The PDK used here is IHP SG13G2 with a modified .lib file: the timing, capacitance and power values were changed, while the .lef, .gds and wire RC files are unchanged. All results below are for the modified .lib, and differ from what the original PDK gives.

## src/rtl/bcd_display_scanner_if.sv

```systemverilog
// ============================================================================
// Module      : bcd_display_scanner_if
// Description : BCD input and 7-segment display bundle for the display scanner.
// Revision    : 1.0 - initial release
// ============================================================================
`default_nettype none

interface bcd_display_scanner_if;
    logic [0:11] bcd_in;
    logic        load;
    logic        blank_lz;
    logic [6:0]  seg;
    logic [2:0]  an;
    logic        err;

    modport master (
        output bcd_in,
        output load,
        output blank_lz,
        input  seg,
        input  an,
        input  err
    );

    modport slave (
        input  bcd_in,
        input  load,
        input  blank_lz,
        output seg,
        output an,
        output err
    );
endinterface

`default_nettype wire

```

## src/rtl/bcd_display_scanner.sv

```systemverilog
// ============================================================================
// Module      : bcd_display_scanner
// Description : Multiplexed 3-digit 7-segment driver with leading-zero blanking.
// Revision    : 1.0 - initial release
// ============================================================================
`default_nettype none

module bcd_display_scanner #(
    parameter int N_DIGITS = 3,
    parameter int PRESCALE = 50000
) (
    input  wire logic             clk,
    input  wire logic             rst_n,
    bcd_display_scanner_if.slave  bus
);

    localparam int                 c_CNT_W   = (PRESCALE > 2) ? $clog2(PRESCALE) : 1;
    localparam logic [c_CNT_W-1:0] c_CNT_MAX = c_CNT_W'(PRESCALE - 1);
    localparam logic [c_CNT_W-1:0] c_CNT_ONE = c_CNT_W'(1);
    localparam logic [6:0]         c_SEG_OFF = 7'h7F;
    localparam logic [2:0]         c_AN_OFF  = 3'b111;

    typedef enum logic [1:0] {
        DIG_HUND  = 2'd0,
        DIG_TENS  = 2'd1,
        DIG_UNITS = 2'd2
    } digit_t;

    logic [0:11]        r_shadow;
    logic [c_CNT_W-1:0] r_cnt;
    digit_t             r_idx;
    digit_t             w_idxNext;
    logic [6:0]         r_seg;
    logic [2:0]         r_an;
    logic               r_err;

    logic               w_wrap;
    logic [3:0]         w_hund;
    logic [3:0]         w_tens;
    logic [3:0]         w_units;
    logic [3:0]         w_digit;
    logic               w_blank;
    logic               w_gap;
    logic [2:0]         w_anOn;
    logic [6:0]         w_segNext;
    logic [2:0]         w_anNext;
    logic               w_errNext;

    function automatic logic [6:0] f_decode(input logic [3:0] d);
        logic [6:0] s;
        case (d)
            4'd0:    s = 7'b1000000;
            4'd1:    s = 7'b1111001;
            4'd2:    s = 7'b0100100;
            4'd3:    s = 7'b0110000;
            4'd4:    s = 7'b0011001;
            4'd5:    s = 7'b0010010;
            4'd6:    s = 7'b0000010;
            4'd7:    s = 7'b1111000;
            4'd8:    s = 7'b0000000;
            4'd9:    s = 7'b0010000;
            default: s = 7'b0111111;
        endcase
        return s;
    endfunction

    assign w_hund  = r_shadow[0:3];
    assign w_tens  = r_shadow[4:7];
    assign w_units = r_shadow[8:11];
    assign w_wrap  = (r_cnt == c_CNT_MAX);

    // Shadow register and slot prescaler
    always_ff @(posedge clk or negedge rst_n) begin
        if (!rst_n) begin
            r_shadow <= '0;
            r_cnt    <= '0;
        end else begin
            if (bus.load) begin
                r_shadow <= bus.bcd_in;
            end
            r_cnt <= w_wrap ? '0 : (r_cnt + c_CNT_ONE);
        end
    end

    always_ff @(posedge clk or negedge rst_n) begin
        if (!rst_n) begin
            r_idx <= DIG_HUND;
        end else begin
            r_idx <= w_idxNext;
        end
    end

    always_comb begin
        w_idxNext = r_idx;
        w_digit   = w_hund;
        w_anOn    = c_AN_OFF;
        case (r_idx)
            DIG_HUND: begin
                w_digit = w_hund;
                w_anOn  = 3'b011;
                if (w_wrap) w_idxNext = DIG_TENS;
            end
            DIG_TENS: begin
                w_digit = w_tens;
                w_anOn  = 3'b101;
                if (w_wrap) w_idxNext = DIG_UNITS;
            end
            DIG_UNITS: begin
                w_digit = w_units;
                w_anOn  = 3'b110;
                if (w_wrap) w_idxNext = DIG_HUND;
            end
            default: begin
                w_idxNext = DIG_HUND;
            end
        endcase
    end

    // Only genuine zeros are blanked, so an invalid code always stays visible
    always_comb begin
        w_blank = 1'b0;
        if (bus.blank_lz) begin
            case (r_idx)
                DIG_HUND: w_blank = (w_hund == 4'd0);
                DIG_TENS: w_blank = (w_hund == 4'd0) && (w_tens == 4'd0);
                default:  w_blank = 1'b0;
            endcase
        end
    end

    always_comb begin
        w_gap     = (r_cnt == '0) || w_blank;
        w_segNext = w_gap ? c_SEG_OFF : f_decode(w_digit);
        w_anNext  = w_gap ? c_AN_OFF  : w_anOn;
        w_errNext = (w_hund > 4'd9) || (w_tens > 4'd9) || (w_units > 4'd9);
    end

    always_ff @(posedge clk or negedge rst_n) begin
        if (!rst_n) begin
            r_seg <= c_SEG_OFF;
            r_an  <= c_AN_OFF;
            r_err <= 1'b0;
        end else begin
            r_seg <= w_segNext;
            r_an  <= w_anNext;
            r_err <= w_errNext;
        end
    end

    assign bus.seg = r_seg;
    assign bus.an  = r_an;
    assign bus.err = r_err;

endmodule

`default_nettype wire

```

## src/flat_wrapper.sv

```systemverilog
// flat-port wrapper written by rule: the top's interface ports become plain ports
module bcd_display_scanner_flat 
#(
    parameter int N_DIGITS = 3,
    parameter int PRESCALE = 50000
)
  (clk, rst_n, bus_bcd_in, bus_load, bus_blank_lz, bus_seg, bus_an, bus_err);
  bcd_display_scanner_if bus_i ();
  input  wire logic clk;
  input  wire logic rst_n;
  input wire logic [$bits(bus_i.bcd_in)-1:0] bus_bcd_in;
  input wire logic [$bits(bus_i.load)-1:0] bus_load;
  input wire logic [$bits(bus_i.blank_lz)-1:0] bus_blank_lz;
  output wire logic [$bits(bus_i.seg)-1:0] bus_seg;
  output wire logic [$bits(bus_i.an)-1:0] bus_an;
  output wire logic [$bits(bus_i.err)-1:0] bus_err;
  assign bus_i.bcd_in = bus_bcd_in;
  assign bus_i.load = bus_load;
  assign bus_i.blank_lz = bus_blank_lz;
  assign bus_seg = bus_i.seg;
  assign bus_an = bus_i.an;
  assign bus_err = bus_i.err;
  bcd_display_scanner #(.N_DIGITS(N_DIGITS), .PRESCALE(PRESCALE)) u_core (.clk(clk), .rst_n(rst_n), .bus(bus_i));
endmodule
```

## config.mk

```make
export PLATFORM = ihp-sg13g2
export DESIGN_NAME = bcd_display_scanner_flat
export DESIGN_NICKNAME = d
export VERILOG_FILES = /design/src/rtl/bcd_display_scanner_if.sv /design/src/rtl/bcd_display_scanner.sv /design/src/flat_wrapper.sv
export SDC_FILE = /design/constraint.sdc
export NUM_CORES = 1
export LEC_CHECK = 0
export BUFFER_PORTS_ARGS = -buffer_cell sg13g2_buf_2
export CAP_MARGIN = 20
export CORE_MARGIN = 20
export CORE_UTILIZATION = 58
export CTS_BUF_LIST = sg13g2_buf_8
export DETAILED_ROUTE_END_ITERATION = 16
export GPL_ROUTABILITY_DRIVEN = 0
export LIB_FILES = /design/modified/sg13g2_stdcell_typ_1p20V_25C.lib
export PLACE_DENSITY_LB_ADDON = 0.12
export SLEW_MARGIN = 20
export SYNTH_ARGS = -nofsm -noshare
export SYNTH_HDL_FRONTEND = slang
export SYNTH_SLANG_ARGS = --single-unit
```

## constraint.sdc

```tcl
create_clock -name clk -period 0.9 [get_ports clk]
set_input_delay 0.045 -clock clk [delete_from_list [all_inputs] [get_ports clk]]
set_output_delay 0.045 -clock clk [all_outputs]
set_load 0.01 [all_outputs]
```

## ihp-sg13g2_excerpts/config.mk

```make
# Excerpt of ihp-sg13g2/config.mk
# The design's config.mk overrides what is set with ?=.
export DONT_USE_CELLS += \
sg13g2_lgcp_1 \
sg13g2_sighold \
sg13g2_slgcp_1 \
sg13g2_dfrbp_2
export MIN_ROUTING_LAYER    ?= Metal2
export MAX_ROUTING_LAYER    ?= Metal5
```

## ihp-sg13g2_excerpts/tech.lef

```lef
# Excerpt of ihp-sg13g2/lef/sg13g2_tech.lef
LAYER Metal2
  TYPE ROUTING ;
  DIRECTION VERTICAL ;
  PITCH 0.48 ;
  WIDTH 0.20 ;
END Metal2
LAYER Metal3
  TYPE ROUTING ;
  DIRECTION HORIZONTAL ;
  PITCH 0.42 ;
  WIDTH 0.20 ;
END Metal3
LAYER Metal4
  TYPE ROUTING ;
  DIRECTION VERTICAL ;
  PITCH 0.48 ;
  WIDTH 0.20 ;
END Metal4
LAYER Metal5
  TYPE ROUTING ;
  DIRECTION HORIZONTAL ;
  PITCH 0.42 ;
  WIDTH 0.20 ;
END Metal5
# Excerpt of ihp-sg13g2/lef/sg13g2_stdcell.lef
SITE CoreSite
  CLASS CORE ;
  SIZE 0.48 BY 3.78 ;
END CoreSite
```

## ihp-sg13g2_excerpts/setRC.tcl

```tcl
# Excerpt of ihp-sg13g2/setRC.tcl
# kohm/um and pF/um, for estimates until the routed wires are extracted.
set_layer_rc -layer Metal2 -resistance 2.53519E-03 -capacitance 1.69121E-04
set_layer_rc -layer Metal3 -resistance 1.54329E-03 -capacitance 1.82832E-04
set_layer_rc -layer Metal4 -resistance 6.31424E-04 -capacitance 1.66454E-04
set_layer_rc -layer Metal5 -resistance 6.84051E-04 -capacitance 8.57431E-05
set_wire_rc -signal -resistance 2.07259E-03 -capacitance 1.73072E-04
set_wire_rc -clock -resistance 2.48603E-03 -capacitance 1.44812E-04
```

## ihp-sg13g2_excerpts/modified/cells.lib

```liberty
/* modified .lib: these are not the original PDK's values */
/* Excerpt of the modified library that the flow read. Cells: for some kinds of gate, the type with
   the most total area after synthesis of the first run. Some cells of the worst setup path after
   layout of the first run are included. Delay tables are given for some arcs of that path, cut to
   the rows and columns near its slews and loads. Where several tables fit an arc's edges, the
   slowest sets its delay; tables that set no delay on this path are left out. The other tables are
   samples, cut to their first index points. Everything else is left out. */
/* /design/modified/sg13g2_stdcell_typ_1p20V_25C.lib (modified) */
library (sg13g2_stdcell_typ_1p20V_25C) {
  delay_model : table_lookup;
  capacitive_load_unit (1,pf);
  leakage_power_unit : "1pW";
  time_unit : "1ns";
  voltage_unit : "1V";
  input_threshold_pct_fall : 50;
  input_threshold_pct_rise : 50;
  nom_voltage : 1.2;
  output_threshold_pct_fall : 50;
  output_threshold_pct_rise : 50;
  slew_lower_threshold_pct_fall : 20;
  slew_lower_threshold_pct_rise : 20;
  slew_upper_threshold_pct_fall : 80;
  slew_upper_threshold_pct_rise : 80;
  power_lut_template (POWER_7x7ds1) {
    variable_1 : input_transition_time;
    variable_2 : total_output_net_capacitance;
  }
  lu_table_template (TIMING_DELAY_7x7ds1) {
    variable_1 : input_net_transition;
    variable_2 : total_output_net_capacitance;
  }
  power_lut_template (passive_POWER_7x1ds1) {
    variable_1 : input_transition_time;
  }
  cell (sg13g2_a21oi_1) {
    area : 9.072;
    cell_leakage_power : 108.753;
    pin (Y) {
      direction : "output";
      function : "!((A1*A2)+B1)";
      max_capacitance : 0.3;
      timing () {
        related_pin : "A1";
        timing_sense : negative_unate;
        timing_type : combinational;
        cell_rise (TIMING_DELAY_7x7ds1) {
          index_1 ("0.0186, 0.0966");
          index_2 ("0.001, 0.0234");
          values ( \
            "0.0351826, 0.134027", \
            "0.0544859, 0.158371" \
          );
        }
      }
    }
    pin (A1) {
      direction : "input";
      capacitance : 0.00268239;
      rise_capacitance : 0.00265747;
      fall_capacitance : 0.00270731;
    }
    pin (A2) {
      direction : "input";
      capacitance : 0.00271405;
      rise_capacitance : 0.00275528;
      fall_capacitance : 0.00267281;
    }
    pin (B1) {
      direction : "input";
      capacitance : 0.00256168;
      rise_capacitance : 0.00262443;
      fall_capacitance : 0.00249893;
    }
  }
  cell (sg13g2_and2_1) {
    area : 9.072;
    cell_leakage_power : 221.552;
    pin (X) {
      direction : "output";
      function : "(A*B)";
      max_capacitance : 0.3;
      timing () {
        related_pin : "A";
        timing_sense : positive_unate;
        timing_type : combinational;
        cell_rise (TIMING_DELAY_7x7ds1) {
          index_1 ("0.0186, 0.0966, 0.174");
          index_2 ("0.001, 0.0234, 0.039");
          values ( \
            "0.0437563, 0.0891541, 0.117998", \
            "0.0650016, 0.111042, 0.139836", \
            "0.0789433, 0.125529, 0.154472" \
          );
        }
      }
    }
    pin (A) {
      direction : "input";
      capacitance : 0.00274596;
      rise_capacitance : 0.00274792;
      fall_capacitance : 0.002744;
    }
    pin (B) {
      direction : "input";
      capacitance : 0.00273901;
      rise_capacitance : 0.00279666;
      fall_capacitance : 0.00268136;
    }
  }
  cell (sg13g2_buf_1) {
    area : 7.2576;
    cell_leakage_power : 185.333;
    pin (X) {
      direction : "output";
      function : "A";
      max_capacitance : 0.3;
      timing () {
        related_pin : "A";
        timing_sense : positive_unate;
        timing_type : combinational;
        cell_rise (TIMING_DELAY_7x7ds1) {
          index_1 ("0.0186, 0.0966");
          index_2 ("0.0234, 0.039");
          values ( \
            "0.0726485, 0.100101", \
            "0.0940136, 0.121511" \
          );
        }
      }
    }
    pin (A) {
      direction : "input";
      capacitance : 0.00242183;
      rise_capacitance : 0.00245322;
      fall_capacitance : 0.00239043;
    }
  }
  cell (sg13g2_dfrbpq_1) {
    area : 48.9888;
    cell_leakage_power : 607.514;
    pin (Q) {
      direction : "output";
      function : "IQ";
      max_capacitance : 0.3;
      timing () {
        related_pin : "CLK";
        timing_sense : non_unate;
        timing_type : rising_edge;
        cell_rise (TIMING_DELAY_7x7ds1) {
          index_1 ("0.0186, 0.0966");
          index_2 ("0.001, 0.0234, 0.039, 0.0648");
          values ( \
            "0.0859716, 0.121856, 0.14568, 0.185208", \
            "0.106636, 0.142836, 0.166724, 0.206055" \
          );
        }
      }
    }
    pin (CLK) {
      direction : "input";
      capacitance : 0.00246502;
      rise_capacitance : 0.00264272;
      fall_capacitance : 0.00225769;
      internal_power () {
        rise_power (passive_POWER_7x1ds1) {
          index_1 ("0.0186, 0.0966, 0.174");
          values ( \
            "0.0101631, 0.00980766, 0.00983195" \
          );
        }
      }
    }
    pin (D) {
      direction : "input";
      capacitance : 0.00126346;
      rise_capacitance : 0.00125448;
      fall_capacitance : 0.00127245;
    }
    pin (RESET_B) {
      direction : "input";
      capacitance : 0.00452713;
      rise_capacitance : 0.00453597;
      fall_capacitance : 0.00451976;
    }
    ff (IQ,IQN) {
      clear : "RESET_B'";
      clocked_on : "CLK";
      next_state : "D";
    }
  }
  cell (sg13g2_inv_1) {
    area : 5.4432;
    cell_leakage_power : 60.4831;
    pin (Y) {
      direction : "output";
      function : "!(A)";
      max_capacitance : 0.3;
      timing () {
        related_pin : "A";
        timing_sense : negative_unate;
        timing_type : combinational;
        cell_rise (TIMING_DELAY_7x7ds1) {
          index_1 ("0.0186, 0.0966, 0.174");
          index_2 ("0.001, 0.0234");
          values ( \
            "0.0193308, 0.0798031", \
            "0.0374434, 0.119736", \
            "0.0464917, 0.151368" \
          );
        }
      }
    }
    pin (A) {
      direction : "input";
      capacitance : 0.00298215;
      rise_capacitance : 0.00303597;
      fall_capacitance : 0.00292834;
    }
  }
  cell (sg13g2_mux2_1) {
    area : 18.144;
    cell_leakage_power : 258.656;
    pin (X) {
      direction : "output";
      function : "(!S*A0)+(S*A1)";
      max_capacitance : 0.3;
      timing () {
        related_pin : "A1";
        timing_sense : positive_unate;
        timing_type : combinational;
        cell_fall (TIMING_DELAY_7x7ds1) {
          index_1 ("0.0186, 0.0966, 0.174");
          index_2 ("0.001, 0.0234, 0.039");
          values ( \
            "0.0611059, 0.108214, 0.13185", \
            "0.0810653, 0.128795, 0.152554", \
            "0.0962004, 0.145269, 0.169201" \
          );
        }
      }
      timing () {
        related_pin : "S";
        timing_sense : negative_unate;
        timing_type : combinational;
        when : "(A0 * !A1)";
        cell_fall (TIMING_DELAY_7x7ds1) {
          index_1 ("0.0186, 0.0966");
          index_2 ("0.001, 0.0234");
          values ( \
            "0.0873224, 0.128951", \
            "0.108355, 0.149938" \
          );
        }
      }
      internal_power () {
        related_pin : "S";
        rise_power (POWER_7x7ds1) {
          index_1 ("0.0186, 0.0966, 0.174");
          index_2 ("0.001, 0.0234, 0.039");
          values ( \
            "0.00862293, 0.0089845, 0.00901063", \
            "0.00853616, 0.00887939, 0.00893487", \
            "0.00850652, 0.00878249, 0.00884101" \
          );
        }
      }
    }
    pin (A0) {
      direction : "input";
      capacitance : 0.00214102;
      rise_capacitance : 0.00217372;
      fall_capacitance : 0.00210832;
    }
    pin (A1) {
      direction : "input";
      capacitance : 0.00222115;
      rise_capacitance : 0.00225371;
      fall_capacitance : 0.00218859;
    }
    pin (S) {
      direction : "input";
      capacitance : 0.00388874;
      rise_capacitance : 0.00392437;
      fall_capacitance : 0.0038531;
    }
  }
  cell (sg13g2_nand2_1) {
    area : 7.2576;
    cell_leakage_power : 101.557;
    pin (Y) {
      direction : "output";
      function : "!(A*B)";
      max_capacitance : 0.3;
      timing () {
        related_pin : "A";
        timing_sense : negative_unate;
        timing_type : combinational;
        cell_rise (TIMING_DELAY_7x7ds1) {
          index_1 ("0.0186, 0.0966, 0.174");
          index_2 ("0.001, 0.0234, 0.039");
          values ( \
            "0.0147667, 0.0564592, 0.0845624", \
            "0.0284086, 0.0841834, 0.113289", \
            "0.0352165, 0.10615, 0.138732" \
          );
        }
      }
    }
    pin (A) {
      direction : "input";
      capacitance : 0.00253962;
      rise_capacitance : 0.00257632;
      fall_capacitance : 0.00250291;
    }
    pin (B) {
      direction : "input";
      capacitance : 0.00262075;
      rise_capacitance : 0.00272451;
      fall_capacitance : 0.00251698;
    }
  }
  cell (sg13g2_nor2_1) {
    area : 7.2576;
    cell_leakage_power : 138.482;
    pin (Y) {
      direction : "output";
      function : "!(A+B)";
      max_capacitance : 0.3;
    }
    pin (A) {
      direction : "input";
      capacitance : 0.00282783;
      rise_capacitance : 0.00280133;
      fall_capacitance : 0.00285434;
    }
    pin (B) {
      direction : "input";
      capacitance : 0.00271473;
      rise_capacitance : 0.00278328;
      fall_capacitance : 0.00264617;
    }
  }
  cell (sg13g2_nor3_1) {
    area : 9.072;
    pin (Y) {
      direction : "output";
      function : "!(A+B+C)";
      max_capacitance : 0.3;
      timing () {
        related_pin : "B";
        timing_sense : negative_unate;
        timing_type : combinational;
        cell_fall (TIMING_DELAY_7x7ds1) {
          index_1 ("0.0186, 0.0966, 0.174");
          index_2 ("0.001, 0.0234");
          values ( \
            "0.0262658, 0.0737383", \
            "0.0533091, 0.118478", \
            "0.0685306, 0.152357" \
          );
        }
      }
    }
    pin (A) {
      direction : "input";
      capacitance : 0.00280021;
      rise_capacitance : 0.00276222;
      fall_capacitance : 0.00283819;
    }
    pin (B) {
      direction : "input";
      capacitance : 0.0028107;
      rise_capacitance : 0.00280176;
      fall_capacitance : 0.00281965;
    }
    pin (C) {
      direction : "input";
      capacitance : 0.00269585;
      rise_capacitance : 0.00276785;
      fall_capacitance : 0.00262385;
    }
  }
  cell (sg13g2_nor4_1) {
    area : 10.8864;
    pin (Y) {
      direction : "output";
      function : "!(A+B+C+D)";
      max_capacitance : 0.3;
      timing () {
        related_pin : "B";
        timing_sense : negative_unate;
        timing_type : combinational;
        cell_rise (TIMING_DELAY_7x7ds1) {
          index_1 ("0.0186, 0.0966, 0.174");
          index_2 ("0.001, 0.0234");
          values ( \
            "0.106534, 0.362703", \
            "0.130594, 0.387943", \
            "0.146683, 0.408107" \
          );
        }
      }
    }
    pin (A) {
      direction : "input";
      capacitance : 0.00277768;
      rise_capacitance : 0.00274573;
      fall_capacitance : 0.00280961;
    }
    pin (B) {
      direction : "input";
      capacitance : 0.00279279;
      rise_capacitance : 0.0027843;
      fall_capacitance : 0.00280127;
    }
    pin (C) {
      direction : "input";
      capacitance : 0.00276427;
      rise_capacitance : 0.00277714;
      fall_capacitance : 0.00275139;
    }
    pin (D) {
      direction : "input";
      capacitance : 0.00263431;
      rise_capacitance : 0.00271975;
      fall_capacitance : 0.00254888;
    }
  }
  cell (sg13g2_o21ai_1) {
    area : 9.072;
    cell_leakage_power : 140.57;
    pin (Y) {
      direction : "output";
      function : "!((A1+A2)*B1)";
      max_capacitance : 0.3;
      timing () {
        related_pin : "A1";
        timing_sense : negative_unate;
        timing_type : combinational;
        cell_rise (TIMING_DELAY_7x7ds1) {
          index_1 ("0.0186, 0.0966");
          index_2 ("0.001, 0.0234, 0.039");
          values ( \
            "0.062831, 0.210209, 0.311125", \
            "0.0896274, 0.24067, 0.341852" \
          );
        }
      }
    }
    pin (A1) {
      direction : "input";
      capacitance : 0.00266352;
      rise_capacitance : 0.0027367;
      fall_capacitance : 0.00259035;
    }
    pin (A2) {
      direction : "input";
      capacitance : 0.00263907;
      rise_capacitance : 0.00278676;
      fall_capacitance : 0.00249139;
    }
    pin (B1) {
      direction : "input";
      capacitance : 0.00253561;
      rise_capacitance : 0.0026067;
      fall_capacitance : 0.00246452;
    }
  }
  cell (sg13g2_or3_1) {
    area : 12.7008;
    cell_leakage_power : 214.584;
    pin (X) {
      direction : "output";
      function : "(A+B+C)";
      max_capacitance : 0.3;
      timing () {
        related_pin : "A";
        timing_sense : positive_unate;
        timing_type : combinational;
        cell_rise (TIMING_DELAY_7x7ds1) {
          index_1 ("0.0186, 0.0966");
          index_2 ("0.001, 0.0234, 0.039");
          values ( \
            "0.0367971, 0.0753523, 0.100267", \
            "0.0601019, 0.0988819, 0.123774" \
          );
        }
      }
    }
    pin (A) {
      direction : "input";
      capacitance : 0.0020235;
      rise_capacitance : 0.00203175;
      fall_capacitance : 0.00201525;
    }
    pin (B) {
      direction : "input";
      capacitance : 0.00197155;
      rise_capacitance : 0.00200022;
      fall_capacitance : 0.00194289;
    }
    pin (C) {
      direction : "input";
      capacitance : 0.0018744;
      rise_capacitance : 0.00194952;
      fall_capacitance : 0.00179929;
    }
  }
  cell (sg13g2_xnor2_1) {
    area : 14.5152;
    cell_leakage_power : 247.354;
    pin (Y) {
      direction : "output";
      function : "!(A^B)";
      max_capacitance : 0.3;
      timing () {
        related_pin : "A";
        timing_sense : non_unate;
        timing_type : combinational;
        cell_rise (TIMING_DELAY_7x7ds1) {
          index_1 ("0.0186, 0.0966");
          index_2 ("0.001, 0.0234, 0.039");
          values ( \
            "0.0397092, 0.136083, 0.201733", \
            "0.0598146, 0.159566, 0.225482" \
          );
        }
      }
      internal_power () {
        related_pin : "B";
        rise_power (POWER_7x7ds1) {
          index_1 ("0.0186, 0.0966, 0.174");
          index_2 ("0.001, 0.0234, 0.039");
          values ( \
            "0.00501144, 0.00499061, 0.00487691", \
            "0.00479901, 0.00489833, 0.00487419", \
            "0.00480252, 0.00490711, 0.00487246" \
          );
        }
      }
    }
    pin (A) {
      direction : "input";
      capacitance : 0.00460987;
      rise_capacitance : 0.00463708;
      fall_capacitance : 0.00458265;
    }
    pin (B) {
      direction : "input";
      capacitance : 0.00417241;
      rise_capacitance : 0.00418988;
      fall_capacitance : 0.00415495;
    }
  }
}
```

The following results are with the modified .lib, not the original.
After elaboration in Yosys (flattened, before gate mapping)
Memories as Yosys holds them, arrays and structs flattened.
Cells that the tools add are included.
{"block": "word_totals", "rom_bits": 112, "n_memories": 1, "inputBits": 16, "word_cells": 37, "ff_bits": 41, "output_inout_bits": 11}
{"memory": "(no name shown)", "depth": 16, "width": 7, "rd": 1, "rd_ports_with_merged_regs": 0, "wr": 0, "line": "bcd_display_scanner.sv:51", "rtl": "case (d)"}
{"block": "classes", "reduce_logical": 9, "mux": 11, "n_lt_le_gt_ge": 3, "n_addsub": 1, "eq_ne": 6}
{"cell": "16-bit by 1-bit adder with 16-bit output (second input constant)", "n": 1}
{"cell": "16-bit equality test (second input constant)", "n": 1}
{"cell": "16-bit logical NOT", "n": 1}
{"cell": "16-bit 2-to-1 mux", "n": 1}
{"cell": "4-bit > comparator (second input constant)", "n": 3}
{"cell": "3-bit one-hot mux with 3 select lines", "n": 1}
{"cell": "4-bit logical NOT", "n": 2}
{"cell": "4-bit one-hot mux with 2 select lines", "n": 1}
{"cell": "7-bit 2-to-1 mux", "n": 1}
{"cell": "2-bit 2-to-1 mux", "n": 3}
{"cell": "2-bit by 1-bit inequality test with 1-bit output (second input constant)", "n": 3}
{"cell": "2-bit one-hot mux with 3 select lines", "n": 1}
{"cell": "1-bit logical OR", "n": 3}
{"cell": "3-bit 2-to-1 mux", "n": 1}
{"cell": "3-bit AND reduction", "n": 1}
{"cell": "2-bit by 1-bit equality test with 1-bit output (second input constant)", "n": 1}
{"cell": "2-bit equality test (second input constant)", "n": 1}
{"cell": "2-bit logical NOT", "n": 1}
{"cell": "1-bit one-hot mux with 2 select lines", "n": 1}
{"cell": "1-bit logical AND", "n": 1}
{"cell": "1-bit 2-to-1 mux", "n": 1}

Depth between registers and ports, before layout
Gate-level depths: netlist of the first run.
{"block": "logic_depth", "depth_word": 6, "depth_mapped": 7, "mapped_depth_nobuf": 5}

Worst setup path after synthesis of the first run
Ideal clock, no wire load.
{"block": "synth_path", "path_kind": "reg-to-reg", "from": "register u_core.r_cnt[10]", "to": "register u_core.r_idx[1]", "setup_time_ns": 0.064, "path_stages_with_launch": 6, "path_buffers": 0, "required_time_ns": 0.836, "period_less_slack_ns": 0.746, "arrival_time_ns": 0.682, "setup_slack_ns": 0.154, "cell_sequence": "dfrbpq_1 -> nor4_2 -> nand2_2 -> nor4_2 -> nor3_1 -> a21o_1"}
{"block": "synth_between", "elab_chain_cells": 3, "elab_cells_between_ends": 5, "cone_classes": "eq/ne (4); reduce/logical (1)"}
{"element": "from (decl)", "line": "bcd_display_scanner.sv:30", "rtl": "logic [c_CNT_W-1:0] r_cnt;"}
{"element": "from (signal assigned)", "line": "bcd_display_scanner.sv:81", "rtl": "r_cnt <= w_wrap ? '0 : (r_cnt + c_CNT_ONE);"}
{"element": "16-bit equality test *", "line": "bcd_display_scanner.sv:70", "rtl": "assign w_wrap = (r_cnt == c_CNT_MAX);"}
{"element": "2-bit by 1-bit inequality test with 1-bit output (no source line)"}
{"element": "3-bit AND reduction (no source line) *"}
{"element": "to (signal assigned)", "line": "bcd_display_scanner.sv:89", "rtl": "r_idx <= w_idxNext;"}
{"element": "to (decl)", "line": "bcd_display_scanner.sv:31", "rtl": "digit_t r_idx;"}
Mark *: on every way between the ends. The rest lies on a longest branch, timed or not.
A chain may end at the register's enable or synchronous reset.

Worst setup path after layout of the first run
{"block": "layout_path", "from": "register u_core.r_idx[1]", "to": "register u_core.r_seg[3] (netlist: u_core.bus.seg[3])"}
{"block": "layout_between", "elab_chain_cells": 5, "elab_cells_between_ends": 9, "cone_classes": "eq/ne (2); mux (4); reduce/logical (2); memory (1)"}
{"element": "branches (longest 4 deep; another with memory read 16 x 7 bit)"}
{"element": "7-bit 2-to-1 mux *", "line": "bcd_display_scanner.sv:133", "rtl": "w_segNext = w_gap ? c_SEG_OFF : f_decode(w_digit);"}
{"element": "to (signal assigned)", "line": "bcd_display_scanner.sv:140", "rtl": "r_seg <= c_SEG_OFF;"}
{"element": "to (signal assigned)", "line": "bcd_display_scanner.sv:144", "rtl": "r_seg <= w_segNext;"}
{"element": "to (decl)", "line": "bcd_display_scanner.sv:33", "rtl": "logic [6:0] r_seg;"}
Every way passes the cells marked *.

Use of the excerpt's cells after synthesis of the first run
{"cell": "dfrbpq_1", "n": 41, "area_um2": 2008.5}
{"cell": "mux2_1", "n": 23, "area_um2": 417.3}
{"cell": "xnor2_1", "n": 11, "area_um2": 159.7}
{"cell": "inv_1", "n": 19, "area_um2": 103.4}
{"cell": "o21ai_1", "n": 9, "area_um2": 81.6}
{"cell": "nand2_1", "n": 11, "area_um2": 79.8}
{"cell": "nor2_1", "n": 11, "area_um2": 79.8}
{"cell": "nor3_1", "n": 8, "area_um2": 72.6}
{"cell": "a21oi_1", "n": 6, "area_um2": 54.4}
{"cell": "buf_1", "n": 7, "area_um2": 50.8}
{"cell": "nor4_1", "n": 4, "area_um2": 43.5}
{"cell": "and2_1", "n": 4, "area_um2": 36.3}
{"cell": "or3_1", "n": 1, "area_um2": 12.7}
{"cell": "other types (12)", "n": 31, "area_um2": 364.7}
{"cell": "total", "n": 186, "area_um2": 3565.3}

Worst setup path after layout of the first run, arc by arc
With extracted wires. A load is pins plus wire; the timer also models wire resistance, so a delay can differ from the table's value at that load.
{"block": "layout_path_start", "path_kind": "reg-to-reg", "launch_clk_at_ns": 0.1017}
{"cell": "dfrbpq_1", "pins": "CLK -> Q", "edges": "rise -> rise", "wire_delay_in_ns": 0.0000, "input_slew_ns": 0.0175, "fanout": 8, "load_pF": 0.0378, "cell_delay_ns": 0.1432, "t_out_ns": 0.2450}
{"cell": "buf_1", "pins": "A -> X", "edges": "rise -> rise", "wire_delay_in_ns": 0.0007, "input_slew_ns": 0.0872, "fanout": 6, "load_pF": 0.0294, "cell_delay_ns": 0.1018, "t_out_ns": 0.3474}
{"cell": "mux2_1", "pins": "S -> X", "edges": "rise -> fall", "wire_delay_in_ns": 0.0003, "input_slew_ns": 0.0792, "fanout": 1, "load_pF": 0.0045, "cell_delay_ns": 0.1102, "t_out_ns": 0.4579}
{"cell": "mux2_1", "pins": "A1 -> X", "edges": "fall -> fall", "wire_delay_in_ns": 0.0000, "input_slew_ns": 0.0245, "fanout": 3, "load_pF": 0.0118, "cell_delay_ns": 0.0853, "t_out_ns": 0.5432}
{"cell": "inv_1", "pins": "A -> Y", "edges": "fall -> rise", "wire_delay_in_ns": 0.0001, "input_slew_ns": 0.0373, "fanout": 5, "load_pF": 0.0199, "cell_delay_ns": 0.0791, "t_out_ns": 0.6224}
{"cell": "nor3_1", "pins": "B -> Y", "edges": "rise -> fall", "wire_delay_in_ns": 0.0002, "input_slew_ns": 0.0840, "fanout": 1, "load_pF": 0.0033, "cell_delay_ns": 0.0554, "t_out_ns": 0.6781}
{"cell": "nor4_1", "pins": "B -> Y", "edges": "fall -> rise", "wire_delay_in_ns": 0.0000, "input_slew_ns": 0.0339, "fanout": 1, "load_pF": 0.0021, "cell_delay_ns": 0.1240, "t_out_ns": 0.8021}
{"block": "layout_capture", "arrival_time_ns": 0.8021, "required_time_ns": 0.9237, "setup_slack_ns": 0.1216}

The following results are with the modified .lib, not the original.
==> flow_results.org, run 1 <==
** Layout
- For this run, the number of standard cells in the final layout without fillers is approximately 240.
- Finished layout cell area :: just over 4000 um2
- Of the cells placed in the final design, the portion with a size suffix greater than 1 is 0.168.
- Layout fillers :: between 200 and 300
- Area growth from synthesis to layout :: 15.7%
- Net count, final :: around 250
- Total inserted antenna cells :: 0

** Global route
- Antenna violations before repair :: 0
- After global routing the overflow that remains totals 0.
- Vias in the first global route :: between 1000 and 1500
- In the global route stage, overall resource usage came out at 0.0540.
- Entering global routing, the biggest net connects 9 pins.
- Wire length of the first global-routing pass :: between 8000 and 9000 um

** Logic synthesis
- Yosys warning total :: 1
- Number of synthesized register bits :: slightly above 40
- A synthesized cell averages around 19 um2.
- In the synthesized netlist, the number of instances is between 150 and 200.
- Count of distinct cell types in the synthesized netlist :: 25
- Synthesized netlist net count :: between 200 and 250
- For this run, the register share of the synthesized area comes to 0.563.
- Netlist Area Pre-Place :: about 3600 um2

** Drt
- Via count :: between 1000 and 1500
- After detailed routing, the average wire length per cell comes to approximately 22 um.
- In this run, the number of DRC markers left after iteration 0 of detailed routing was 35.
- After detailed routing, the number of remaining DRC violations is 0.
- Initial DRT Pass Iterations :: 5
- The count of nets left with antenna violations once routing finished came out at 0.
- For this block, the routed nets add up to approximately 5200 um of wire.
- Detail-routed via count per cell :: roughly 6

** Min path
- The worst hold path belongs to the class in2reg.
- Beginning of the worst hold path :: bus_bcd_in[8]
- End point of the most critical hold path :: u_core.r_shadow[3]
- Along the worst hold path, the cell count comes to 3.

** Floorplanning
- The floorplan step defined a core boundary enclosing about 5900 um2.
- The die is between 100 and 150 um wide.
- Number of rows created at floorplan :: 20
- Taps Inserted :: 0
- Starting utilization of the core area :: 0.603
- DIE AREA :: between 10000 and 15000 um2
- Die span in y :: ~120 um
- Boundary Pins :: 27

** CTS
- The clock net in this run drives a total of 41 sinks.
- Cell chosen for the clock root :: buf_8
- Clock transition at the registers of the reported paths :: roughly 0.020 ns
- CTS built an H-tree with a depth of 3.
- Buffers inserted during post-CTS setup optimization :: 0
- Maximum number of buffers from clock root to sink :: 2
- CTS tree :: built
- Hold buffer count at cts :: 0
- Gates resized, CTS repair :: 0
- Clock latency at the later pin of the worst-skew pair :: about 0.10 ns
- CTS buffer count :: 9

** Critical path
- Data on the critical path is required at its endpoint by between 0.9 and 1 ns.
- STA classifies the critical path startpoint as a flip-flop.
- In this run the critical register-to-register path is captured at u_core.bus.seg[3].
- Worst flop-to-flop path startpoint :: u_core.r_idx[1]
- Endpoint arrival time on the critical path :: approximately 0.8 ns
- Counting cells, the worst reg-to-reg path comes to 6.
- The worst setup path is of the reg2reg kind.
- Critical path fanouts, max :: 8
- Slack of the worst reg-to-reg path :: about 0.12 ns
- Crit. End Element :: flip-flop

** Power and ir drop
- In this run the power spent charging and discharging nets is between 0.6 and 0.7 mW.
- Power spread over the standard cell area amounts to about 900 nW/um2.
- Max IR drop VDD :: 0.00658 V
- Of the total power, the share spent switching nets is 0.169.
- Register share of total power :: 0.642
- Leakage :: around 150 nW
- The design draws about 3.7 mW.
- Internal power contribution :: between 3 and 4 mW
- Share of power burned in the clock network :: 0.286
- Of the total power, combinational logic draws 0.072.

** STA
- Worst slew margin :: 0.891
- For the finished layout, the period the worst path requires is 0.778 ns.
- Maximum achievable frequency :: 1.28 GHz
- For the pin with the worst max-slew slack, the measured transition is between 0.2 and 0.3 ns.
- Pins over their fanout limit :: 0
- The max-slew violation count was 0.
- Dividing the final minimum period by the clock period gives 0.865.
- Worst clock skew on the final layout :: between 0.002 and 0.0025 ns
- The final count of hold timing violations is 0.
- Setup repair after global routing missed its margin :: no
- Summed over all failing endpoints, the final setup total negative slack is 0 ns.
- Final setup viols :: 0

** Placement
- Summing all placed instances gives a cell area of 3870 um2.
- After detailed placement, the design holds a cell count of roughly 220.
- The wire-length estimate of the detail-placed layout is around 4000 um.
- Number of I/O port buffers :: 26

** Run status
- Run status :: finished clean

** Run
- Max-capacitance violation count :: 0
## cells in the mapped netlist (all sizes together)
library cell | number | area, um2
and2 | 4 | 36.3
nand4 | 5 | 54.4
inv | 19 | 103
a221oi | 1 | 14.5
nand2 | 12 | 90.7
a21oi | 6 | 54.4
xnor2 | 11 | 160
nor3 | 9 | 88.9
mux2 | 23 | 417
xor2 | 5 | 72.6
nor2 | 11 | 79.8
nand2b | 4 | 36.3
a21o | 2 | 25.4
dfrbpq | 41 | 2010
o21ai | 9 | 81.6
buf | 8 | 59.9
or3 | 1 | 12.7
or2 | 1 | 9.07
nor4 | 6 | 87.1
nor2b | 2 | 18.1
nand3 | 6 | 54.4
## cell usage in the layout, fill, tap and decap left out, drive strengths merged, types with 2 or more instances in the layout
master,count
o21ai,9
dfrbpq,41
nand2b,4
a21oi,6
a21o,2
nand2,12
inv,26
xor2,5
xnor2,11
mux2,23
and2,4
nor4,6
nor3,9
nor2,11
buf,53
nor2b,2
nand3,6
nand4,5
## worst max path at each step
stage | startpoint | endpoint | cells past startpoint
floorplan | u_core.r_cnt[10] | u_core.r_idx[1] | 5
global placement | u_core.r_cnt[2] | u_core.bus.seg[3] | 5
detailed placement | u_core.r_idx[1] | u_core.bus.seg[3] | 6
CTS | u_core.r_idx[1] | u_core.bus.seg[3] | 6
global route | u_core.r_cnt[0] | u_core.r_cnt[9] | 5
finish | u_core.r_idx[1] | u_core.bus.seg[3] | 6
## power groups by stage
stage / Combinational [mW] / Clock (mW) / Sequential, mW
2_1_floorplan: 0.158 / 0 / 2.39
3_3_place_gp: 0.260 / 0 / 2.40
3_5_place_dp: 0.272 / 0 / 2.40
4_1_cts: 0.273 / 1.09 / 2.39
5_1_grt: 0.297 / 1.16 / 2.40
6_report: 0.269 / 1.06 / 2.39
## metrics by stage
step | hold slack [ns] | setup slack, ns | utilization
after floorplan | 0.0984 | 0.154 | -
after global placement | 0.151 | 0.157 | 0.655
after detailed placement | 0.154 | 0.123 | 0.655
after CTS | 0.0464 | 0.117 | 0.697
after global routing | 0.0467 | 0.0501 | 0.697
final | 0.0516 | 0.122 | 0.697
## layout make-up
cell class	count	area, um2	area share
multi-input combinational	118	1390	0.338
clock buffer	9	212	0.0515
sequential	41	2010	0.487
clock inverter	7	38.1	0.00924
timing repair buffer	44	368	0.0893
inverter	19	103	0.0251
## per-layer routing
| layer | GRT usage | share of wire | vias up | wire, um |
|---|---|---|---|---|
| Metal1 | - | - | 755 | - |
| Metal2 | 0.143 | 0.55 | 636 | 2860 |
| Metal3 | 0.0809 | 0.44 | 29 | 2280 |
| Metal4 | 0 | 0.015 | 0 | 79 |
| Metal5 | 0 | 0 | - | 0 |
## worst max-delay path, cell delays in order (launching register included)
cell and delay, ns:
dfrbpq_1 0.14, buf_1 0.10, mux2_1 0.11, mux2_1 0.09, inv_1 0.08, nor3_1 0.06, nor4_1 0.12
## kinds of logic (layout without fill, tap and decap cells)
| kind of cell | Yosys count | after routing | share of synthesized area |
|---|---|---|---|
| AND/OR/NAND/NOR | 61 | 61 | 0.159 |
| flip-flops | 41 | 41 | 0.563 |
| buffers and inverters | 27 | 79 | 0.0458 |
| multiplexers | 23 | 23 | 0.117 |
| AO/OA/AOI/OAI | 18 | 18 | 0.0494 |
| XOR/XNOR | 16 | 16 | 0.0651 |
## state kept, by name (all words and copies together) (netlist names)
name	count
u_core.r_idx	2
u_core.bus.err	1
u_core.bus.seg	7
u_core.r_shadow	12
u_core.r_cnt	16
u_core.bus.an	3
(Power assumes the default switching activity.)
==> run 2, diff against run 1 <==
==> constraint.sdc (replaced) <==
create_clock -name clk -period 0.8 [get_ports clk]
set_input_delay 0.04 -clock clk [delete_from_list [all_inputs] [get_ports clk]]
set_output_delay 0.04 -clock clk [all_outputs]
set_load 0.01 [all_outputs]
The following results are with the modified .lib, not the original.
==> run 2 against run 1 <==
- combinational power is 14% higher
- clock power grew 14%
- critical path type unchanged
- power rose by 13%
- maximum frequency up 4.7%
- register-to-register slack got worse by 0.07 ns
- largest cell class unchanged
- non-clock buffer count is 5 higher
- worst hold slack lost 0.0049 ns
- sequential share of layout area shrank 0.55 points
- cell count increased by 2.1%
==> flow_results.org, run 2 (same netlist as run 1, synthesis figures left out) <==
** STA
- Clock skew on the completed layout was measured at about 0.004 ns.
- Part of the cycle the worst path needs :: 0.929
- At the pin with the least slew margin, the transition time is 0.196 ns.
- After layout, the minimum clock period comes to 0.743 ns.
- Pins over their fanout limit :: 0
- Final setup viols :: 0
- Setup repair after global routing left no endpoint under its margin.
- For this run, the top clock speed supported by timing is roughly 1.3 GHz.
- The final count of hold timing violations came to 0.
- The max-slew violation count was 0.
- Worst setup slack after layout :: between 0.05 and 0.06 ns
- Measured against its own limit, the worst slew margin works out to 0.922.
- For the final routed database, the setup TNS stands at 0 ns.

** Power and ir drop
- Leakage :: around 150 nW
- Power spread over the standard cell area amounts to just over 1000 nW/um2.
- Max IR drop VDD :: just under 0.009 V
- Total Power Consumption :: 4.20 mW

** Critical path
- Critical path type :: reg2reg
- Slowest cell on crit path :: dfrbpq_1
- Crit. End Element :: flip-flop
- Among cell families on the critical path, the largest total delay comes from buffers and inverters.
- Critical path fanouts, max :: 8
- STA puts the critical path data required time at approximately 0.83 ns.
- Endpoint arrival time on the critical path :: just under 0.8 ns
- Together, buffers and inverters on the worst path number 4.
- The most numerous cell type found on the critical path is buf_2.
- The critical path goes through buf_2 -> buf_2 -> buf_1 -> mux2_1 -> mux2_2 -> buf_2 -> nand2b_1 -> nand3_1 -> a21oi_1.
- Type of origin of the critical path :: flip-flop
- In this design, the stage delay of the slowest critical-path cell is 0.10 ns.

** CTS
- Buffers inserted to repair hold after CTS numbered 0.
- Clock latency at the later pin of the worst-skew pair :: 0.10 ns
- Counting along the longest clock path gives a buffer depth of 2.
- Clock-pin slew was measured on the worst setup and hold paths at ~0.020 ns.
- The H-tree generated during clock tree synthesis spans 3 levels.
- CTS saw just over 40 sinks.
- Buffers inserted during clock tree synthesis total 9.
- TritonCTS built the clock tree.
- Buffers inserted during post-CTS setup optimization :: 0
- Cell chosen for the clock root :: buf_8

** Layout
- After the last flow step, the layout net total stands at 254.
- The register with the most flip-flops in the layout has 16 of them.
- Share of cells above drive strength 1 :: 0.189
- Compared with the post-synthesis result, the final layout area differs by 17.0%.
- The number of antenna diodes in the final layout is 0.
- Commonest cells after routing, fill and taps aside :: dfrbpq_1, buf_2, inv_1, mux2_1, buf_1
- Most flop-heavy register :: u_core.r_cnt
- Leaving out fill and tap cells, the most frequent cell in the layout is dfrbpq_1.
- Finished layout cell area :: around 4200 um2

** Min path
- The min-delay analysis places its worst path in the category in2async.

** Run status
- The flow ran to the end, and the final reports show no timing, DRC or antenna violations.

** Floorplanning
- Number of rows created at floorplan :: 20
- For this floorplan the total number of well-tap instances is 0.
- Die span in y :: about 120 um
- In this run the horizontal extent of the chip is 118 um.
- Boundary Pins :: 27
- The die covers about 14000 um2.
- Starting utilization of the core area :: 0.603
- After floorplanning, the core was sized to cover about 5900 um2.

** Global route
- The via count of the first global-routing pass was 1488.
- Antenna violations before repair :: 0
- The first global-routing pass estimated slightly below 9000 um of wire.
- Total grt overflow :: 0
- Largest net degree at the start of global routing :: 9
- For this run, the total global-route usage over all layers was measured as 0.0551.

** Drt
- Initial DRT Pass Iterations :: 4
- Detail-routed via count per cell :: 5.83
- DRC marker count from the first detailed-route iteration :: between 50 and 60
- After detailed routing, the number of remaining DRC violations is 0.
- For this block, the via count after detailed routing is roughly 1400.
- Detailed-route wire length :: around 5200 um
- Routed length per instance :: 21.4 um
- Once detail routing completed, the nets flagged for antenna violations numbered 0.

** Placement
- The count of buffers added on input and output ports is 26.
- Worst slack after detailed placement :: 0.00829 ns
- Detailed placement finished with a half-perimeter wire length of approximately 4000 um.
- Total cell area at the placement stage :: between 3000 and 4000 um2

** Run
- Max-cap violations in this run came to 0.
run 2: changes by cell type in the layout (fill, tap and decap cells not counted), sizes merged:
cell	delta
buf	+5
run 2: worst paths after layout:
check,start,to,slack [ns],depth (start not counted)
worst max-delay path,u_core.r_idx[1],u_core.bus.seg[0],0.06,9
worst min-delay path,rst_n,u_core.r_shadow[9],0.05,1
worst max register to register,u_core.r_idx[1],u_core.bus.seg[0],0.06,9
worst min register to register,u_core.r_cnt[11],u_core.r_cnt[11],0.16,1
max in group asynchronous,rst_n,u_core.bus.seg[4],0.51,3
min in group clk,bus_bcd_in[8],u_core.r_shadow[3],0.05,3
run 2: metrics by stage:
step | util | std cells | hold slack (ns)
floorplan | - | 186 | 0.0934
global placement | 0.660 | 226 | 0.150
detailed placement | 0.661 | 227 | 0.150
CTS | 0.704 | 243 | 0.0404
global route | 0.705 | 243 | 0.0393
finish | 0.705 | 243 | 0.0467
run 2: power by group:
| part | internal (mW) | switching [mW] |
|---|---|---|
| Combinational | 0.152 | 0.155 |
| Sequential | 2.65 | 0.0397 |
| Clock | 0.685 | 0.521 |
run 2: repair_timing:
action,in CTS,in global routing
pin swaps,0,1
resized for setup,1,4
setup endpoints to repair,2,12
run 2: area by class of cell:
class,instances,area [um2]
Fill cell,263,1740
Timing Repair Buffer,49,410
Inverter,19,107
Multi-Input combinational cell,118,1400
Sequential cell,41,2010
Clock inverter,7,38.1
Clock buffer,9,212
run 2: layer usage:
layer	GRT usage	wire [um]
Metal2	0.135	2620
Metal3	0.0906	2500
Metal4	0	75
Metal5	0	0
==> run 3, diff against run 2 <==
--- a/config.mk
+++ b/config.mk
@@ -7,8 +7,9 @@
 export LEC_CHECK = 0
 export BUFFER_PORTS_ARGS = -buffer_cell sg13g2_buf_2
 export CAP_MARGIN = 20
+export CORE_ASPECT_RATIO = 0.5
 export CORE_MARGIN = 20
-export CORE_UTILIZATION = 58
+export CORE_UTILIZATION = 45
 export CTS_BUF_LIST = sg13g2_buf_8
 export DETAILED_ROUTE_END_ITERATION = 16
 export GPL_ROUTABILITY_DRIVEN = 0
==> constraint.sdc (replaced) <==
create_clock -name clk -period 0.8 [get_ports clk]
set_input_delay 0.24 -clock clk [delete_from_list [all_inputs] [get_ports clk]]
set_output_delay 0.24 -clock clk [all_outputs]
set_load 0.01 [all_outputs]
The following results are with the modified .lib, not the original.
==> run 3 against run 2 <==
- combinational power about the same
- critical path depth fell by 5
- sequential power about the same
- global-route usage is 0.84 points lower
- clock power barely moved
- critical path type unchanged
- largest power group unchanged
- highest routed layer unchanged
==> flow_results.org, run 3 (same netlist as run 1, synthesis figures left out) <==
** Drt
- Length of routed wiring on Metal2 :: around 2800 um
- Wires add up to 5260 um.
- Summing over every cut layer, the via total after detailed routing is roughly 1400.
- Detail-routed via count per cell :: 5.71
- Metal4 wire length :: around 7 um
- Antenna-violating nets left :: 0
- The first detailed-routing pass ran for 4 iterations.
- DRC marker count from the first detailed-route iteration :: 47
- After detailed routing, the average wire length per cell comes to between 20 and 25 um.
- Remaining DRCs :: 0
- Metal3 routed wirelength :: between 2000 and 3000 um

** CTS
- Cell chosen for the clock root :: buf_8
- Clock tree synthesis inserted a total of 9 buffers.
- After clock tree synthesis, the flow added hold-fix buffers numbering 0.
- TritonCTS built the clock tree.
- TritonCTS Sinks :: around 40
- Once the clock tree was built, the setup fixing pass inserted 0 buffers.
- CTS HTree Levels :: 3
- Post-CTS repair changed the size of 0 cells.
- Clock transition at the registers of the reported paths :: 0.02 ns
- Clock latency at the later pin of the worst-skew pair :: roughly 0.10 ns
- No sink is reached through more buffers than the 2 on the longest clock path.

** STA
- Final worst path period need :: between 0.7 and 0.8 ns
- The final count of hold timing violations came to 0.
- Final setup viols :: 0
- Worst clock skew on the final layout :: a little over 0.003 ns
- The max-slew violation count was 0.
- In the post-route analysis, the smallest setup slack over all paths is approximately 0.063 ns.
- Maximum achievable frequency :: between 1 and 1.5 GHz
- Total Neg Setup Slack :: 0 ns
- Tightest Pin Transition :: 0.226 ns
- Worst slew margin :: 0.910
- Setup repair after global routing missed its margin :: no
- The number of max-fanout violations in the final report is 0.
- In the finished design, the share of the clock period the worst path needs comes to 0.922.

** Run status
- Run status :: finished clean

** Power and ir drop
- Power Density :: a little over 1000 nW/um2
- Internal power contribution :: approximately 3.5 mW
- Switching Fraction :: 0.172
- Logic gate share of total power :: 0.073
- Leakage :: ~230 nW
- Share of power burned in the clock network :: 0.288
- Switching power :: 0.726 mW
- VDD sags by at most 0.0141 V.
- Register share of total power :: 0.639

** Critical path
- Critical path type :: reg2reg
- Slowest cell on crit path :: nor4_2
- Critical Path Max Stage Delay :: ~0.24 ns
- Source of the critical timing path :: u_core.r_cnt[0]
- The signal on the critical path passes through nand4_1 -> nor4_2 -> nor3_1 -> a21o_1.
- At the worst endpoint, the required time is between 0.8 and 0.9 ns.
- The number of buffers and inverters on the critical path is 0.
- STA classifies the critical path endpoint as a flip-flop.
- The worst register-to-register path begins at u_core.r_cnt[0].
- Critical path fanouts, max :: 6
- The worst setup path is launched from a flip-flop.
- Largest delay share family, worst path :: simple AND/OR/NAND/NOR gates
- STA puts the critical path data arrival time at 0.78 ns.

** Placement
- Worst slack after detailed placement :: slightly above 0.06 ns
- The count of buffers added on input and output ports is 26.
- In this run, placement finished with an instance count of 224.
- HPWL reported at the end of detailed placement :: 4010 um

** Layout
- Number of flip-flops under the largest register name :: 16
- At the end of the flow, the number of nets in the layout was about 250.
- Layout fillers :: about 360
- In the final layout, flip-flops and latches occupy roughly 2000 um2.
- In the final layout, the multi-input gates occupy between 1000 and 1500 um2.
- The area growth from synthesis to layout is 16.4%.
- Commonest cells after routing, fill and taps aside :: dfrbpq_1, buf_2, inv_1, mux2_1, buf_1
- Counting flops per register, the top entry is u_core.r_cnt.
- Leaving out fill and tap cells, the most frequent cell in the layout is dfrbpq_1.
- Total inserted antenna cells :: 0
- In the final layout, the share of cells above drive strength 1 is 0.183.
- Fin cells :: 240

** Floorplanning
- The initial utilization of the core area, before any placement, comes to 0.502.
- Number of rows created at floorplan :: 15
- DIE AREA :: between 15000 and 20000 um2
- Die span in y :: 103 um
- In this run the horizontal extent of the chip is approximately 170 um.
- Boundary Pins :: 27
- In this run the standard cell core region covers ~7100 um2.
- Across the placement rows, the number of tap cells is 0.

** Global route
- Antenna violations before repair :: 0
- Largest net degree at the start of global routing :: 9
- In the global route stage, overall resource usage came out at 0.0467.
- Vias in the first global route :: 1513
- Total grt overflow :: 0
- The first global-routing pass estimated between 9000 and 10000 um of wire.

** Run
- Across the run, the number of max-cap violations was 0.

** Min path
- The worst hold path begins at u_core.r_cnt[12].
- Worst min-delay path class :: reg2reg
-- run 3: metal layers --
layer   share of wire  up-vias  track usage
Metal5              0        -            0
Metal4         0.0013        0            0
Metal3           0.48        4       0.0809
Metal2           0.52      608        0.109
Metal1              -      759            -
-- run 3: final timing paths --
check | end | slack [ns] | cells after the start
max | u_core.r_idx[1] | 0.06 | 4
min | u_core.r_cnt[12] | 0.16 | 1
max reg2reg | u_core.r_idx[1] | 0.06 | 4
min reg2reg | u_core.r_cnt[12] | 0.16 | 1
max in group asynchronous | u_core.bus.an[0] | 0.35 | 3
min in group asynchronous | u_core.r_shadow[9] | 0.27 | 1
-- run 3: cell type report --
class	count	share of cell area
multi-input combinational	118	0.336
clock buffer	9	0.0511
clock inverter	7	0.00918
sequential	41	0.484
inverter	19	0.0249
timing repair buffer	46	0.0953
-- run 3: stage by stage --
| step | hold WS, ns | power [mW] | util | cell area [um2] |
|---|---|---|---|---|
| floorplan | 0.149 | 2.87 | - | 3570 |
| global placement | 0.159 | 3.01 | 0.549 | 3900 |
| detailed placement | 0.157 | 3.02 | 0.549 | 3900 |
| CTS | 0.161 | 4.24 | 0.584 | 4150 |
| global route | 0.170 | 4.38 | 0.584 | 4150 |
| finish | 0.162 | 4.21 | 0.584 | 4150 |
-- run 3: power groups by stage --
| stage | combinational (mW) | sequential (mW) | clock, mW |
|---|---|---|---|
| 6_report | 0.307 | 2.69 | 1.21 |
| 5_1_grt | 0.351 | 2.70 | 1.33 |
| 4_1_cts | 0.314 | 2.70 | 1.23 |
| 3_5_place_dp | 0.313 | 2.71 | 0 |
| 3_3_place_gp | 0.304 | 2.70 | 0 |
| 2_1_floorplan | 0.178 | 2.69 | 0 |
